## src/rtl/cb_dinb_seq.sv

```systemverilog
// -----------------------------------------------------------------------------
// cb_dinb_seq
//   Streams a burst of C-buffer reads and, RD_LAT cycles later, presents one
//   beat per read to the CB port-B data mapper (select word + 1-based index).
//
//   Ports
//     clk, sys_rst_n        clock (rising edge), async active-low reset
//     cmd_valid/cmd_ready   command handshake; ready only while idle
//     cmd_dir, cmd_lk0      direction code and landmark half-select
//     cmd_base, cmd_len     first row and number of rows to stream
//     C_rd_en, C_rd_addr    C-buffer read strobe / address
//     CB_dinb_sel, l_k_0    mapper select word {type, dir} and half-select
//     seq_cnt_out           1-based beat index, 0 when no beat is active
//     busy, done            busy from acceptance to done; done is a 1-cycle pulse
//
//   State   | meaning
//   --------+-----------------------------------------------------------
//   S_IDLE  | waiting for a command, cmd_ready high
//   S_ISSUE | one C-buffer read per cycle, cmd_len reads in total
//   S_DRAIN | reads finished, waiting for the read pipeline to empty
//   S_DONE  | one-cycle done pulse, returns to idle
//
//   RD_LAT must be 1..4.
// -----------------------------------------------------------------------------
module cb_dinb_seq #(
  parameter int SEQ_CNT_DW     = 5,
  parameter int CB_DINB_SEL_DW = 5,
  parameter int ADDR_W         = 8,
  parameter int RD_LAT         = 2
) (
  input  logic                      clk,
  input  logic                      sys_rst_n,
  input  logic                      cmd_valid,
  output logic                      cmd_ready,
  input  logic [1:0]                cmd_dir,
  input  logic                      cmd_lk0,
  input  logic [ADDR_W-1:0]         cmd_base,
  input  logic [SEQ_CNT_DW-1:0]     cmd_len,
  output logic                      C_rd_en,
  output logic [ADDR_W-1:0]         C_rd_addr,
  output logic [CB_DINB_SEL_DW-1:0] CB_dinb_sel,
  output logic                      l_k_0,
  output logic [SEQ_CNT_DW-1:0]     seq_cnt_out,
  output logic                      busy,
  output logic                      done
);

  localparam int TYPE_W = CB_DINB_SEL_DW - 2;
  localparam logic [TYPE_W-1:0] SEL_TYPE = TYPE_W'(1);
  // Every pipeline stage except the output stage.
  localparam logic [RD_LAT-1:0] UPSTREAM_M = ~(RD_LAT'(1) << (RD_LAT - 1));

  typedef enum logic [1:0] {
    S_IDLE  = 2'd0,
    S_ISSUE = 2'd1,
    S_DRAIN = 2'd2,
    S_DONE  = 2'd3
  } state_t;

  state_t                  state_q;
  logic                    ready_q;
  logic                    busy_q;
  logic                    done_q;
  logic                    rd_en_q;
  logic [ADDR_W-1:0]       addr_q;
  logic [SEQ_CNT_DW-1:0]   cnt_q;
  logic [SEQ_CNT_DW-1:0]   len_q;
  logic [1:0]              dir_q;
  logic                    lk0_q;

  logic [RD_LAT-1:0]       vld_q;
  logic [SEQ_CNT_DW-1:0]   idx_q [RD_LAT];

  logic [ADDR_W-1:0]       addr_d;
  logic [SEQ_CNT_DW-1:0]   cnt_d;
  logic                    beat_vld;

  assign addr_d = addr_q + ADDR_W'(1);
  assign cnt_d  = cnt_q + SEQ_CNT_DW'(1);

  // cnt_q holds the 1-based index of the read currently on C_rd_en.
  always_ff @(posedge clk or negedge sys_rst_n) begin
    if (!sys_rst_n) begin
      state_q <= S_IDLE;
      ready_q <= 1'b0;
      busy_q  <= 1'b0;
      done_q  <= 1'b0;
      rd_en_q <= 1'b0;
      addr_q  <= '0;
      cnt_q   <= '0;
      len_q   <= '0;
      dir_q   <= 2'b00;
      lk0_q   <= 1'b0;
    end else begin
      case (state_q)
        S_IDLE: begin
          ready_q <= 1'b1;
          if (cmd_valid && ready_q) begin
            ready_q <= 1'b0;
            busy_q  <= 1'b1;
            dir_q   <= cmd_dir;
            lk0_q   <= cmd_lk0;
            len_q   <= cmd_len;
            if (cmd_len == '0) begin
              state_q <= S_DONE;
              done_q  <= 1'b1;
            end else begin
              state_q <= S_ISSUE;
              rd_en_q <= 1'b1;
              addr_q  <= cmd_base;
              cnt_q   <= SEQ_CNT_DW'(1);
            end
          end
        end
        S_ISSUE: begin
          if (cnt_q == len_q) begin
            rd_en_q <= 1'b0;
            state_q <= S_DRAIN;
          end else begin
            addr_q <= addr_d;
            cnt_q  <= cnt_d;
          end
        end
        S_DRAIN: begin
          // Leave when only the output stage may still hold a beat, so the
          // done pulse lands in the cycle right after the last beat.
          if ((vld_q & UPSTREAM_M) == '0) begin
            state_q <= S_DONE;
            done_q  <= 1'b1;
          end
        end
        S_DONE: begin
          state_q <= S_IDLE;
          done_q  <= 1'b0;
          busy_q  <= 1'b0;
          ready_q <= 1'b1;
        end
        default: begin
          state_q <= S_IDLE;
        end
      endcase
    end
  end

  // Read-latency pipeline: tracks which cycles carry returning data and
  // the beat index that belongs to it.
  always_ff @(posedge clk or negedge sys_rst_n) begin
    if (!sys_rst_n) begin
      vld_q <= '0;
      for (int k = 0; k < RD_LAT; k++) begin
        idx_q[k] <= '0;
      end
    end else begin
      vld_q[0] <= rd_en_q;
      idx_q[0] <= cnt_q;
      for (int k = 1; k < RD_LAT; k++) begin
        vld_q[k] <= vld_q[k-1];
        idx_q[k] <= idx_q[k-1];
      end
    end
  end

  // dir_q is stable across a whole burst: a new command is only accepted
  // after the pipeline has drained.
  assign beat_vld    = vld_q[RD_LAT-1];
  assign CB_dinb_sel = beat_vld ? {SEL_TYPE, dir_q} : '0;
  assign seq_cnt_out = beat_vld ? idx_q[RD_LAT-1] : '0;

  assign cmd_ready = ready_q;
  assign busy      = busy_q;
  assign done      = done_q;
  assign C_rd_en   = rd_en_q;
  assign C_rd_addr = addr_q;
  assign l_k_0     = lk0_q;

endmodule
```

## config.mk

```make
export PLATFORM = asap7
export DESIGN_NAME = cb_dinb_seq
export DESIGN_NICKNAME = d
export VERILOG_FILES = /design/src/rtl/cb_dinb_seq.sv
export SDC_FILE = /design/constraint.sdc
export NUM_CORES = 1
export LEC_CHECK = 0
export BUFFER_PORTS_ARGS = -buffer_cell BUFx2_ASAP7_75t_R
export CAP_MARGIN = 20
export CORE_UTILIZATION = 50
export CORNER = WC
export CTS_BUF_LIST = BUFx4_ASAP7_75t_R BUFx8_ASAP7_75t_R
export CTS_CLUSTER_SIZE = 30
export DETAILED_ROUTE_END_ITERATION = 8
export PLACE_DENSITY = 0.74
export SETUP_SLACK_MARGIN = 40.0
export SLEW_MARGIN = 20
export SYNTH_ARGS = -nofsm -noshare
export SYNTH_HDL_FRONTEND = slang
export SYNTH_SLANG_ARGS = --single-unit
```

## constraint.sdc

```tcl
# times in ps, capacitances in fF
create_clock -name clk -period 1410 [get_ports clk]
set_input_delay 141 -clock clk [delete_from_list [all_inputs] [get_ports clk]]
set_output_delay 141 -clock clk [all_outputs]
set_load 1 [all_outputs]
```

==> results.txt <==
Routability cong.: 0.496
CTS tree: done
Num ports: 42
FF-to-FF Start: state_q[1]
Max Fclk: 1.66 GHz
Post-synthesis cell area: 28.4 sq um
Sequential Area: 14.8 sq um
Bufs on Longest Clock Path: 2
Die area: 90.9 sq um
Worst setup path end: cnt_q[4]
R2r endpoint: cnt_q[4]
CP Launch Point: state_q[1]
FFs w/ async S/R, synth: 1.00
Hold WC Path Type: input port to asynchronous set/reset pin
Final nets: 293
Outcome: complete, no violations
Worst vdd ir: 0.764 mV
Synth Instances: 198
PortBufs: 39
Root Driver: BUFx4
CTS clk-pin slew, worst paths: 35 ps
R2R Setup Slk: 809 ps
Fin crit share: 0.426
Post-synthesis xor/xnor area fraction: 0.0170
Via Count: 1958
Worst Hold Slack: 56.7 ps
Initial Utilization: 0.519
WL/cell: 1.43 microns
Synth-to-layout area growth: 22.3%
Post-Route WL: 470 microns
Minimum clock period: 601 ps
Vias in the first global route: 1883
Top FF cell, synth: DFFASRHQNx1
Final hold vios: 0
CP Capture Type: flip-flop
Max Cap Violations: 0
Num Clock Sinks: 39
Path depth of the worst reg2reg path: 5
Slew Limit Fails: 0
DRT iter0 DRCs: 38
Avg Cell Area, Syn: 0.143 sq um
Largest net degree at the start of global routing: 19
WP data arrival: 655 ps
Final setup viols: 0
Synth warn: 1
Post-synth top cells: 39 x DFFASRHQNx1, 31 x AO21x1, 31 x INVx1
CTS resizes: 0
P_leak: 305 nW
Grt ovf: 0
Leading area contributor after synthesis: DFFASRHQNx1
Post-synth top area share: 0.521
Relative max-transition margin: 0.286
Antenna cell count: 0
Crit Path Class: flip-flop to flip-flop
Seq/Total Area, Yosys: 0.521
Latest clock arrival within the worst-skew pair: 81 ps
Register bit total from synthesis: 39
Unrepaired setup endpoints after global routing: false
ANT nets after route: 0
Share of layout cells above drive strength 1: 0.265
Row cnt: 27
Final setup TNS: 0 ps
CP Max Fanout: 18
DRC: 0
Most common cell in the netlist: DFFASRHQNx1
Hpwl dp: 359 microns
First-pass DRT Iterations: 4
H-tree levels: 2
Area of the multi-input gates: 11.0 sq um
Worst-margin pin slew: 228 ps
Synth area leaders: DFFASRHQNx1 52%, AO21x1 9.6%, NOR2x1 4.9%, INVx1 4.8%, NAND2x1 2.5%
Distinct cells, synth: 30
GRT Resource Usage Total: 0.0676
Die Wd: 9.53 microns
Required time of the critical path: 1464 ps
Compound-cell area share of the yosys netlist: 0.193
# fillers: 321
Simple-Gate Fraction of Synth Area: 0.179
Cts bufs inserted: 5
Largest family of logic cells by synthesized area: compound AO/OA/AOI/OAI gates
First-pass GRT wire length: 774 microns
Setup crit start kind: flip-flop
Adder-Cell Fraction of Synth Area: 0
# hold bufs at CTS: 0
Die H: 9.53 microns
Core area: 54.7 sq um
Post-CTS Setup Inserts: 0
DR vias/cell: 5.95
Worst-case clock skew: 4.78 ps
PwrDens: 3840 nW/um^2
-- placed cells by master, fill, tap and decap left out, types with 4 or more instances in the layout --
cell,synthesis,final
AND2x2,5,5
AND3x1,6,6
AND4x1,4,4
AO21x1,31,31
AO22x1,5,5
BUFx2,9,39
BUFx4,0,5
DFFASRHQNx1,39,39
INVx1,31,31
NAND2x1,8,8
NOR2x1,16,16
OA21x2,5,5
OR2x2,4,4
OR3x1,4,4
OR4x1,5,5
TIEHIx1,1,39
-- layer usage --
metal  part of all wire  routed length [microns]  GRT usage
M7                    0                        0          0
M6                    0                        0          0
M5                0.062                       29     0.0321
M4                 0.11                       51     0.0303
M3                 0.49                      229      0.137
M2                 0.34                      159      0.133
-- worst min path at each step --
stage / endpoint / from
after floorplan: idx_q[0] / idx_q[5]
after global placement: idx_q[0] / idx_q[5]
after detailed placement: idx_q[2] / idx_q[7]
after CTS: busy / sys_rst_n
after global routing: busy / sys_rst_n
final: busy / sys_rst_n
-- per-stage QoR --
step	setup WS (ps)	utilization	instance area [sq um]	std cells	power (mW)
2_1_floorplan	921	-	30.1	237	0.108
3_3_place_gp	821	0.613	33.5	319	0.119
3_5_place_dp	815	0.621	34.0	321	0.120
4_1_cts	810	0.634	34.7	329	0.134
5_1_grt	793	0.634	34.7	329	0.139
6_report	809	0.634	34.7	329	0.133
-- worst max-delay path, cell delays in order (launching register included) --
cell         delay [ps]
DFFASRHQNx1         156
AND4x1              167
AND2x2               75
AO21x1               72
AND5x1               75
AO21x1               26
-- flip-flops by register name, summed over array words and instances, names as in the netlist --
signal and count:
cnt_q 5, cmd_ready 1, busy 1, C_rd_addr 8, l_k_0 1, vld_q 2, idx_q 10, done 1
state_q 2, dir_q 2, C_rd_en 1, len_q 5
-- power breakdown --
part           switching, mW  internal [mW]
Clock                0.00868        0.00577
Combinational         0.0289         0.0344
Sequential            0.0115         0.0437
-- cells by family (layout without fill, tap and decap cells) --
family                 count (synthesis)  count (layout)
AO/OA/AOI/OAI                         54              54
AND/OR/NAND/NOR                       55              55
buffers and inverters                 45              83
flip-flops                            39              39
XOR/XNOR                               3               3
other                                  2              41
-- area by class of cell --
type                    instances  share of cell area
clock buffers                   5              0.0147
tie cells                      41              0.0517
repair buffers                 41              0.0937
multi-input cells             112               0.318
clock inverters                 3             0.00672
flip-flops and latches         39               0.426
inverters                      34              0.0441
well taps                      54              0.0454
Power figures use the tool's default switching activity.
